--- src/rtl/sample_decimator_pkg.sv ---
// Shared widths and helpers for the sample decimator.
// The byte-lane mask helper is used only when SAMPLE_DECIMATOR_GROUP_MASK_EN is defined.
package sample_decimator_pkg;

    localparam int unsigned DEF_DATA_WIDTH = 32;
    localparam int unsigned DEF_DIV_WIDTH  = 24;
    localparam int unsigned GROUP_COUNT    = DEF_DATA_WIDTH / 8;

    // Expands one bit per channel group into a full-width mask of the disabled byte lanes.
    function automatic logic [DEF_DATA_WIDTH-1:0] group_mask(input logic [GROUP_COUNT-1:0] groups);
        logic [DEF_DATA_WIDTH-1:0] mask;
        mask = '0;
        for (int g = 0; g < int'(GROUP_COUNT); g++) begin
            mask[g*8 +: 8] = {8{groups[g]}};
        end
        return mask;
    endfunction

endpackage

--- src/rtl/sample_decimator_decim_counter.sv ---
// Divider register and decimation down-counter; raises capture for each word to forward.
// Priority: divider write, then enable low, then valid-word counting.
module decim_counter
    import sample_decimator_pkg::*;
#(
    parameter int unsigned DIV_WIDTH = DEF_DIV_WIDTH
) (
    input  logic                 clock,
    input  logic                 resetN,
    input  logic                 enable,
    input  logic                 validIn,
    input  logic                 wrDivider,
    input  logic [DIV_WIDTH-1:0] divider,
    output logic                 capture
);

    localparam logic [DIV_WIDTH-1:0] ONE = {{(DIV_WIDTH-1){1'b0}}, 1'b1};

    logic [DIV_WIDTH-1:0] div_reg_q, div_reg_d;
    logic [DIV_WIDTH-1:0] counter_q, counter_d;

    always_comb begin
        div_reg_d = div_reg_q;
        counter_d = counter_q;
        capture   = 1'b0;
        if (wrDivider) begin
            div_reg_d = divider;
            counter_d = '0;
        end else if (!enable) begin
            counter_d = '0;
        end else if (validIn) begin
            if (counter_q == '0) begin
                capture   = 1'b1;
                counter_d = div_reg_q;
            end else begin
                counter_d = counter_q - ONE;
            end
        end
    end

    always_ff @(posedge clock or negedge resetN) begin
        if (!resetN) begin
            div_reg_q <= '0;
            counter_q <= '0;
        end else begin
            div_reg_q <= div_reg_d;
            counter_q <= counter_d;
        end
    end

endmodule

--- src/rtl/sample_decimator.sv ---
// Forwards one of every (divider+1) valid filtered words with a registered one-cycle strobe.
// Optional per-byte group masking of the captured word: SAMPLE_DECIMATOR_GROUP_MASK_EN.
module sample_decimator
    import sample_decimator_pkg::*;
#(
    parameter int unsigned DATA_WIDTH = DEF_DATA_WIDTH,
    parameter int unsigned DIV_WIDTH  = DEF_DIV_WIDTH
) (
    input  logic                    clock,
    input  logic                    resetN,
    input  logic [DATA_WIDTH-1:0]   dataInput,
    input  logic                    validIn,
    input  logic                    enable,
    input  logic [DIV_WIDTH-1:0]    divider,
    input  logic                    wrDivider,
`ifdef SAMPLE_DECIMATOR_GROUP_MASK_EN
    input  logic [DATA_WIDTH/8-1:0] disabledGroups,
`endif
    output logic [DATA_WIDTH-1:0]   dataOutput,
    output logic                    validOut
);

    logic                  capture;
    logic [DATA_WIDTH-1:0] captured_word;
    logic [DATA_WIDTH-1:0] data_q, data_d;
    logic                  valid_q, valid_d;

    decim_counter #(
        .DIV_WIDTH (DIV_WIDTH)
    ) u_decim_counter (
        .clock     (clock),
        .resetN    (resetN),
        .enable    (enable),
        .validIn   (validIn),
        .wrDivider (wrDivider),
        .divider   (divider),
        .capture   (capture)
    );

`ifdef SAMPLE_DECIMATOR_GROUP_MASK_EN
    assign captured_word = dataInput & ~group_mask(disabledGroups);
`else
    assign captured_word = dataInput;
`endif

    always_comb begin
        data_d  = data_q;
        valid_d = capture;
        if (capture) begin
            data_d = captured_word;
        end
    end

    always_ff @(posedge clock or negedge resetN) begin
        if (!resetN) begin
            data_q  <= '0;
            valid_q <= 1'b0;
        end else begin
            data_q  <= data_d;
            valid_q <= valid_d;
        end
    end

    assign dataOutput = data_q;
    assign validOut   = valid_q;

endmodule

--- config.mk ---
export PLATFORM = ihp-sg13g2
export DESIGN_NAME = sample_decimator
export DESIGN_NICKNAME = d
export VERILOG_FILES = /design/src/rtl/sample_decimator_pkg.sv /design/src/rtl/sample_decimator_decim_counter.sv /design/src/rtl/sample_decimator.sv
export SDC_FILE = /design/constraint.sdc
export NUM_CORES = 1
export LEC_CHECK = 0
export CAP_MARGIN = 20
export CORE_ASPECT_RATIO = 1.25
export CORE_MARGIN = 17
export CORE_UTILIZATION = 43
export CTS_CLUSTER_DIAMETER = 120
export DETAILED_ROUTE_END_ITERATION = 10
export DONT_BUFFER_PORTS = 1
export PLACE_DENSITY = 0.7
export SLEW_MARGIN = 20
export SYNTH_ARGS = -nofsm -noshare
export SYNTH_HDL_FRONTEND = slang
export SYNTH_SLANG_ARGS = --single-unit
--- constraint.sdc ---
create_clock -name clock -period 1.65 [get_ports clock]
set_input_delay 0.0825 -clock clock [delete_from_list [all_inputs] [get_ports clock]]
set_output_delay 0.0825 -clock clock [all_outputs]
set_load 0.05 [all_outputs]
==> results of run 1 <==
==> state kept, by name, indices dropped and copies added (netlist names) <==
register / count
dataOutput: 32
validOut: 1
u_decim_counter.div_reg_q: 24
u_decim_counter.counter_q: 24
==> final timing paths <==
kind	start	end
min in group asynchronous	resetN	u_decim_counter.counter_q[16]
max	u_decim_counter.counter_q[11]	dataOutput[16]
min reg2reg	u_decim_counter.counter_q[5]	u_decim_counter.counter_q[5]
min	wrDivider	u_decim_counter.counter_q[22]
max in group asynchronous	resetN	dataOutput[3]
max reg2reg	u_decim_counter.counter_q[11]	dataOutput[16]
==> cell families after synthesis <==
group | Yosys count | synth area share, %
flip-flops | 81 | 60.9
AND/OR/NAND/NOR | 89 | 13.3
AO/OA/AOI/OAI | 48 | 6.74
multiplexers | 58 | 16.2
buffers and inverters | 20 | 2.92
==> power by group <==
| group | internal, W | switching [W] |
|---|---|---|
| Combinational | 0.000584 | 0.000402 |
| Sequential | 0.00330 | 0.000846 |
| Clock | 0.000758 | 0.000534 |
| Total | 0.00464 | 0.00178 |
==> synthesized netlist by cell type <==
library cell	number	area [sq um]
and4_1	1	14.5
or3_1	3	38.1
inv_1	6	32.7
or2_1	8	72.6
nor2b_1	2	18.1
dfrbpq_1	81	3970
nor3_1	14	127
buf_4	1	14.5
nand2b_1	10	90.7
buf_1	10	72.6
nor4_1	5	54.4
and3_1	1	12.7
nor2_1	12	87.1
a21o_1	1	12.7
nand2_1	12	87.1
nor4_2	2	43.5
or3_2	3	43.5
nand4_1	3	32.7
mux2_1	56	1020
or4_2	1	16.3
nand3_1	7	63.5
buf_8	3	70.8
mux2_2	2	39.9
a21oi_1	21	191
and2_1	2	18.1
o21ai_1	26	236
or4_1	3	43.5
==> stage by stage <==
stage / setup TNS [ns] / setup WS, ns / instance area (sq um) / power, W
6_report: 0 / 0.0896 / 8450 / 0.00642
5_1_grt: -0.0194 / -0.0107 / 8450 / 0.00666
2_1_floorplan: 0 / 0.0999 / 6520 / 0.00473
4_1_cts: 0 / 0.0675 / 8370 / 0.00640
3_5_place_dp: 0 / 0.0721 / 6510 / 0.00494
3_3_place_gp: 0 / 0.126 / 6510 / 0.00491
==> cell type report <==
type | instances | area share, %
sequential | 81 | 47.0
multi-input combinational | 195 | 27.9
timing repair buffer | 107 | 19.1
clock buffer | 17 | 4.64
clock inverter | 15 | 0.966
inverter | 6 | 0.387
==> metal layers <==
layer / GRT usage [%] / vias to the layer above / routed length (um) / share of wire (%)
Metal5: 0 / - / 6 / 0.049
Metal1: - / 1365 / - / -
Metal4: 0.115 / 2 / 169 / 1.4
Metal3: 10.5 / 34 / 5390 / 44
Metal2: 18.6 / 1164 / 6790 / 55
==> what timing repair did <==
action	CTS	global route
setup endpoints to repair	0	16
hold endpoints to repair	144	81
setup buffers	0	2
hold buffers	85	1
gates resized for setup	0	4
==> worst reg2reg max path, stage delays in order, from the launching register on <==
cell,delay [ns]
dfrbpq_1,0.21
or4_2,0.29
or2_1,0.13
or3_1,0.16
nor4_2,0.17
buf_4,0.17
buf_4,0.14
mux2_1,0.17
==> impl_metrics.yaml, run 1 <==
global_route:
  antenna_found_initial: 0
  grt.overflow.total: 0
  grt_pass1_wl_um: 19300
  grtUsageTotal_pct: 7.01
  grt_max_degree: 82
  grt_pass1_vias: 2765
sta:
  fmax_ghz: 0.641
  finClkSkew_ns: 0.00438
  period_share_pct: 94.6
  drv_fanout: 2
  hold_slack_ns: 0.00195
  slew_headroom_pct: 84.5
  timing_max_transition_violations_final: 0
  worst_pin_slew_ns: 0.388
  setup_violations: 0
  hold_viol: 0
  finalCriticalPeriod_ns: 1.56
route:
  drt-total-wl_um: 12400
  ant_nets: 0
  vias: 2565
  routed_via_density: 6.09
  wl_per_cell_um: 29.4
  dr.pass1.iters: 4
  drt_iter0_drc: 119
  drcViolationCount: 0
layout:
  layout_common_cells: "dlygate4sd3_1 (85), dfrbpq_1 (81), mux2_1 (56)"
  area_delta_synth_final_pct: 29.6
  drive_above_1_share_pct: 7.36
  seqCellArea_sq_um: 3970
  fill_cells: 707
  antenna_cells: 0
  final_cell_count_no_fill: 421
  nets: 469
  final_common_cell: "dlygate4sd3_1"
  final_util_pct: 58.4
  multi_input_area_sq_um: 2360
critical_path:
  crit_chain: "or4_2 > or2_1 > or3_1 > nor4_2 > buf_4 > buf_4 > mux2_1"
  path_depth: 7
  critical_path_class: "reg -> reg"
  cp_max_fo: 8
  critPathBufInv: 2
  r2r_setup_slack_ns: 0.09
  crit_path_end_kind: "register"
  cp_data_arrival_time_ns: 1.77
  reg2reg_depth: 7
  cp.required_ns: 1.86
  worstSetupStartpointType: "register"
  cpPeakStageDelay_ns: 0.29
  worst_path_most_repeated_cell: "buf_4"
  slowest_stage: "or4_2"
  crit_family: "simple AND/OR/NAND/NOR gates"
die:
  fp.dieH_um: 172
  core_area_sq_um: 14500
  fp.dieW_um: 144
  num_tap_cells: 0
  dieArea_sq_um: 24700
  start_util_pct: 45.0
  row_count: 35
  ios: 94
clock_tree:
  clock_latency_ns: 0.33
  numCtsBuffers: 17
  cts.htree.levels: 4
  cts_tree: "built"
  clockBufferDepth: 2
  cts.sink_count: 81
  clk_pin_slew_ns: 0.04
  root_buffer: "buf_4"
outcome:
  violations: "max-fanout violations"
  status: "complete, but fails checks"
placed_design:
  dp.cells: 301
  place_hpwl_um: 7890
  gp_congestion: 0.535
  placement.io_buffers: 0
synthesis:
  synth_area_sq_um: 6520
  synthCells: 296
  ys_ff_latch: 81
  ys_seq_area_share_pct: 60.9
  synth_fp_nets: 357
  yosysWarnings: 1
  avgSynthCellArea_sq_um: 22.0
  synth_cell_types: 27
min_path:
  hold_depth: 2
  hold_class: "in -> reg"
pwr:
  power.leakage_nw: 451
  ir_drop_uv: 5740
  power_density_nw_per_um2: 760
flow_run:
  cap_violations: 0
Note: power is estimated with default switching activity, not from simulation.
==> run 2: changes to the inputs <==
--- a/constraint.sdc
+++ b/constraint.sdc
@@ -3,2 +3,2 @@
 set_output_delay 0.0825 -clock clock [all_outputs]
-set_load 0.05 [all_outputs]
+set_load 0.005 [all_outputs]
==> impl_metrics.yaml, run 2 (synthesis results as in run 1) <==
pwr:
  p_switching_w: 0.00118
  power.leakage_nw: 450
  combPwrFrac_pct: 17.0
  p_int_w: 0.00464
  power_density_nw_per_um2: 687
  p_seq_share_pct: 60.8
  p_sw_share_pct: 20.3
  pwr-share-clk_pct: 22.2
  ir_drop_uv: 15700
clock_tree:
  root_buffer: "buf_4"
  cts_tree: "built"
  cts.sink_count: 81
  numCtsBuffers: 17
  clk_pin_slew_ns: 0.03
  clockBufferDepth: 2
  cts.htree.levels: 4
  clock_latency_ns: 0.33
global_route:
  grt_max_degree: 82
  grt_pass1_wl_um: 19800
  grt_pass1_vias: 2819
  grt.overflow.total: 0
  grtUsageTotal_pct: 7.19
  antenna_found_initial: 0
sta:
  slew_headroom_pct: 85.4
  layout_setup_ws_ns: 0.122
  hold_slack_ns: -0.00176
  period_share_pct: 92.6
  hold_viol: 1
  finClkSkew_ns: 0.00396
  fmax_ghz: 0.655
  finalCriticalPeriod_ns: 1.53
  worst_pin_slew_ns: 0.366
  timing_max_transition_violations_final: 0
  drv_fanout: 2
  setup_violations: 0
  tns_ns: 0
outcome:
  violations: "negative hold slack, max-fanout violations"
  status: "complete, but fails checks"
critical_path:
  critical_path_class: "reg -> reg"
  cp_max_fo: 8
  worstSetupStartpointType: "register"
  cp_data_arrival_time_ns: 1.74
  cp.required_ns: 1.86
  crit_path_end_kind: "register"
layout:
  layout_common_cells: "dlygate4sd3_1 (86), dfrbpq_1 (81), mux2_1 (56)"
  finalInstanceArea_sq_um: 8480
  area_delta_synth_final_pct: 30.1
  final_util_pct: 58.5
  largest_reg_flops: 32
  final_common_cell: "dlygate4sd3_1"
  drive_above_1_share_pct: 7.29
  nets: 473
  antenna_cells: 0
die:
  num_tap_cells: 0
  fp.dieH_um: 172
  ios: 94
  core_area_sq_um: 14500
  start_util_pct: 45.0
  dieArea_sq_um: 24700
  fp.dieW_um: 144
  row_count: 35
route:
  vias: 2602
  routed_via_density: 6.12
  ant_nets: 0
  drcViolationCount: 0
  drt_iter0_drc: 121
  wl_per_cell_um: 29.4
  drt-total-wl_um: 12500
  dr.pass1.iters: 6
placed_design:
  gp_congestion: 0.535
  placed_cell_area_sq_um: 6510
  place_hpwl_um: 7920
  placement.io_buffers: 0
  place_ws_ns: 0.0823
flow_run:
  cap_violations: 0
min_path:
  hold_class: "in -> reg"
## run 2: cell types whose count changed in the layout (fill, tap and decap cells not counted)
cell	change
buf_1	+3
buf_4	-2
buf_2	+2
dlygate4sd3_1	+1
## run 2: power by group through the flow
stage	logic, W	clock network, W	registers (W)
floorplan	0.000669	0	0.00346
global placement	0.000748	0	0.00357
detailed placement	0.000774	0	0.00357
CTS	0.000939	0.00132	0.00354
global route	0.00109	0.00140	0.00359
finish	0.000990	0.00129	0.00354
## run 2: path summary, 6_finish.rpt
kind | slack (ns) | from | endpoint | depth (start not counted)
min in group asynchronous | 0.46 | resetN | u_decim_counter.div_reg_q[12] | 2
max in group asynchronous | 1.12 | resetN | dataOutput[3] | 2
setup / recovery | 0.12 | u_decim_counter.counter_q[11] | dataOutput[25] | 7
hold reg to reg | 0.31 | u_decim_counter.counter_q[5] | u_decim_counter.counter_q[5] | 2
hold / removal | -0.002 | wrDivider | u_decim_counter.counter_q[20] | 2
setup reg to reg | 0.12 | u_decim_counter.counter_q[11] | dataOutput[25] | 7
## run 2: routing by layer
layer,part of all wire [%],GRT usage (%),wire [um]
Metal2,55,19.2,6930
Metal3,43,10.7,5430
Metal4,1.2,0,148
Metal5,0,0,0
## run 2: cell type report
class | instances | area, sq um
Clock buffer | 17 | 392
Sequential cell | 81 | 3970
Fill cell | 704 | 6000
Timing Repair Buffer | 111 | 1640
Clock inverter | 15 | 81.6
Inverter | 6 | 32.7
Multi-Input combinational cell | 195 | 2360
## run 2: what timing repair did
action                                  in CTS  in global routing
endpoints found under the hold margin      143                 81
hold buffers                                85                  2
resized for setup                            0                  2
endpoints found under the setup margin       0                 16
setup buffers                                0                  5
## run 2: critical path, stage by stage, from the launching register on
cell and delay [ns]:
dfrbpq_1 0.20, or4_2 0.29, or2_1 0.12, or3_1 0.16
nor4_2 0.14, buf_4 0.16, buf_2 0.15, mux2_1 0.19
## run 2: through the flow
stage	std cells	total power (W)	hold WS, ns
finish	425	0.00582	-0.00176
global route	425	0.00608	0.0125
CTS	418	0.00580	-0.107
detailed placement	301	0.00434	0.190
global placement	301	0.00431	0.187
floorplan	296	0.00413	0.180
==> run 3: changes to the inputs <==
- CTS_BUF_LIST: not set -> sg13g2_buf_8 sg13g2_buf_16
==> impl_metrics.yaml, run 3 (synthesis results as in run 1) <==
critical_path:
  cp_data_arrival_time_ns: 1.72
  worstSetupStartpointType: "register"
  cp.required_ns: 1.82
  cp_max_fo: 8
  critical_path_class: "reg -> reg"
  crit_path_end_kind: "register"
die:
  num_tap_cells: 0
  dieArea_sq_um: 24700
  ios: 94
  fp.dieH_um: 172
  start_util_pct: 45.0
  fp.dieW_um: 144
  row_count: 35
  core_area_sq_um: 14500
route:
  dr.pass1.iters: 4
  vias: 2584
  route.metal4.wl_um: 386
  wl_per_cell_um: 29.6
  routed_via_density: 6.01
  drt-metal2-wl_um: 6880
  drt_iter0_drc: 138
  drt-total-wl_um: 12700
  drcViolationCount: 0
  wl_metal3_um: 5480
  ant_nets: 0
sta:
  finClkSkew_ns: 0.00790
  slew_headroom_pct: 89.5
  tns_ns: 0
  fmax_ghz: 0.647
  period_share_pct: 93.7
  timing_max_transition_violations_final: 0
  worst_pin_slew_ns: 0.263
  drv_fanout: 2
  finalCriticalPeriod_ns: 1.55
  layout_setup_ws_ns: 0.103
  rsz0062_at_grt: "no"
  hold_viol: 0
  setup_violations: 0
pwr:
  power.leakage_nw: 438
  power_density_nw_per_um2: 755
  ir_drop_uv: 5840
layout:
  final_util_pct: 61.2
  drive_above_1_share_pct: 7.44
  layout_common_cells: "dlygate4sd3_1 (85), dfrbpq_1 (81), mux2_1 (56)"
  antenna_cells: 0
  area_delta_synth_final_pct: 36.0
  nets: 478
  largest_reg_flops: 32
  final_common_cell: "dlygate4sd3_1"
clock_tree:
  clock_latency_ns: 0.29
  cts.sink_count: 81
  clockBufferDepth: 2
  numCtsBuffers: 17
  cts_tree: "built"
  clk_pin_slew_ns: 0.03
  cts.htree.levels: 4
  root_buffer: "buf_8"
global_route:
  antenna_found_initial: 0
  grt_pass1_wl_um: 20100
  grt_max_degree: 82
  grtUsageTotal_pct: 7.34
  grt_pass1_vias: 2787
  grt.overflow.total: 0
placed_design:
  gp_congestion: 0.535
  place_hpwl_um: 7920
  placement.io_buffers: 0
  place_ws_ns: 0.0823
outcome:
  violations: "max-fanout violations"
  status: "complete, but fails checks"
min_path:
  hold_class: "in -> reg"
flow_run:
  cap_violations: 0
-- run 3: power by group --
part | switching [W] | internal, W | total [W]
combinational | 0.000410 | 0.000606 | 0.00102
sequential | 0.000241 | 0.00330 | 0.00354
clock | 0.000658 | 0.00148 | 0.00213
-- run 3: area by class of cell --
| class | count | area, sq um |
|---|---|---|
| fillers | 667 | 5620 |
| multi-input cells | 195 | 2360 |
| repair buffers | 116 | 1670 |
| clock inverters | 15 | 81.6 |
| flip-flops and latches | 81 | 3970 |
| clock buffers | 17 | 749 |
| inverters | 6 | 32.7 |
-- run 3: through the flow --
step	cell area (sq um)	power [W]	cells	hold WS, ns
5_1_grt	8860	0.00696	430	0.0186
4_1_cts	8730	0.00666	418	-0.0673
3_3_place_gp	6510	0.00431	301	0.187
3_5_place_dp	6510	0.00434	301	0.190
2_1_floorplan	6520	0.00413	296	0.180
6_report	8860	0.00669	430	0.00855
-- run 3: worst paths after layout --
path                                          startpoint                       endpoint  slack, ns  cells after the start
max                        u_decim_counter.counter_q[11]                 dataOutput[16]       0.10                      7
min reg2reg                 u_decim_counter.counter_q[5]   u_decim_counter.counter_q[5]       0.31                      2
max in group asynchronous                         resetN  u_decim_counter.counter_q[16]       1.52                      1
max reg2reg                u_decim_counter.counter_q[11]                 dataOutput[16]       0.10                      7
min in group asynchronous                         resetN   u_decim_counter.div_reg_q[8]       0.06                      1
min                                              validIn   u_decim_counter.counter_q[0]      0.009                      3
-- run 3: routing by layer --
layer   vias to the layer above  GRT usage (%)  part of all wire (%)
Metal1                     1381              -                     -
Metal2                     1164           19.5                    54
Metal5                        -              0                     0
Metal3                       39           10.9                    43
Metal4                        0          0.172                   3.0
-- run 3: critical path, cell delays in order (launching register included) --
cell and delay (ns):
dfrbpq_1 0.20, or4_2 0.29, or2_1 0.13, or3_1 0.16, nor4_2 0.16, buf_4 0.16
buf_2 0.15, mux2_1 0.19
-- run 3: timing repair --
| action | 4_1_cts | 5_1_grt |
|---|---|---|
| endpoints found under the hold margin | 143 | 81 |
| resized for setup | 0 | 2 |
| setup buffers | 0 | 11 |
| endpoints found under the setup margin | 0 | 12 |
| hold buffers | 85 | 1 |
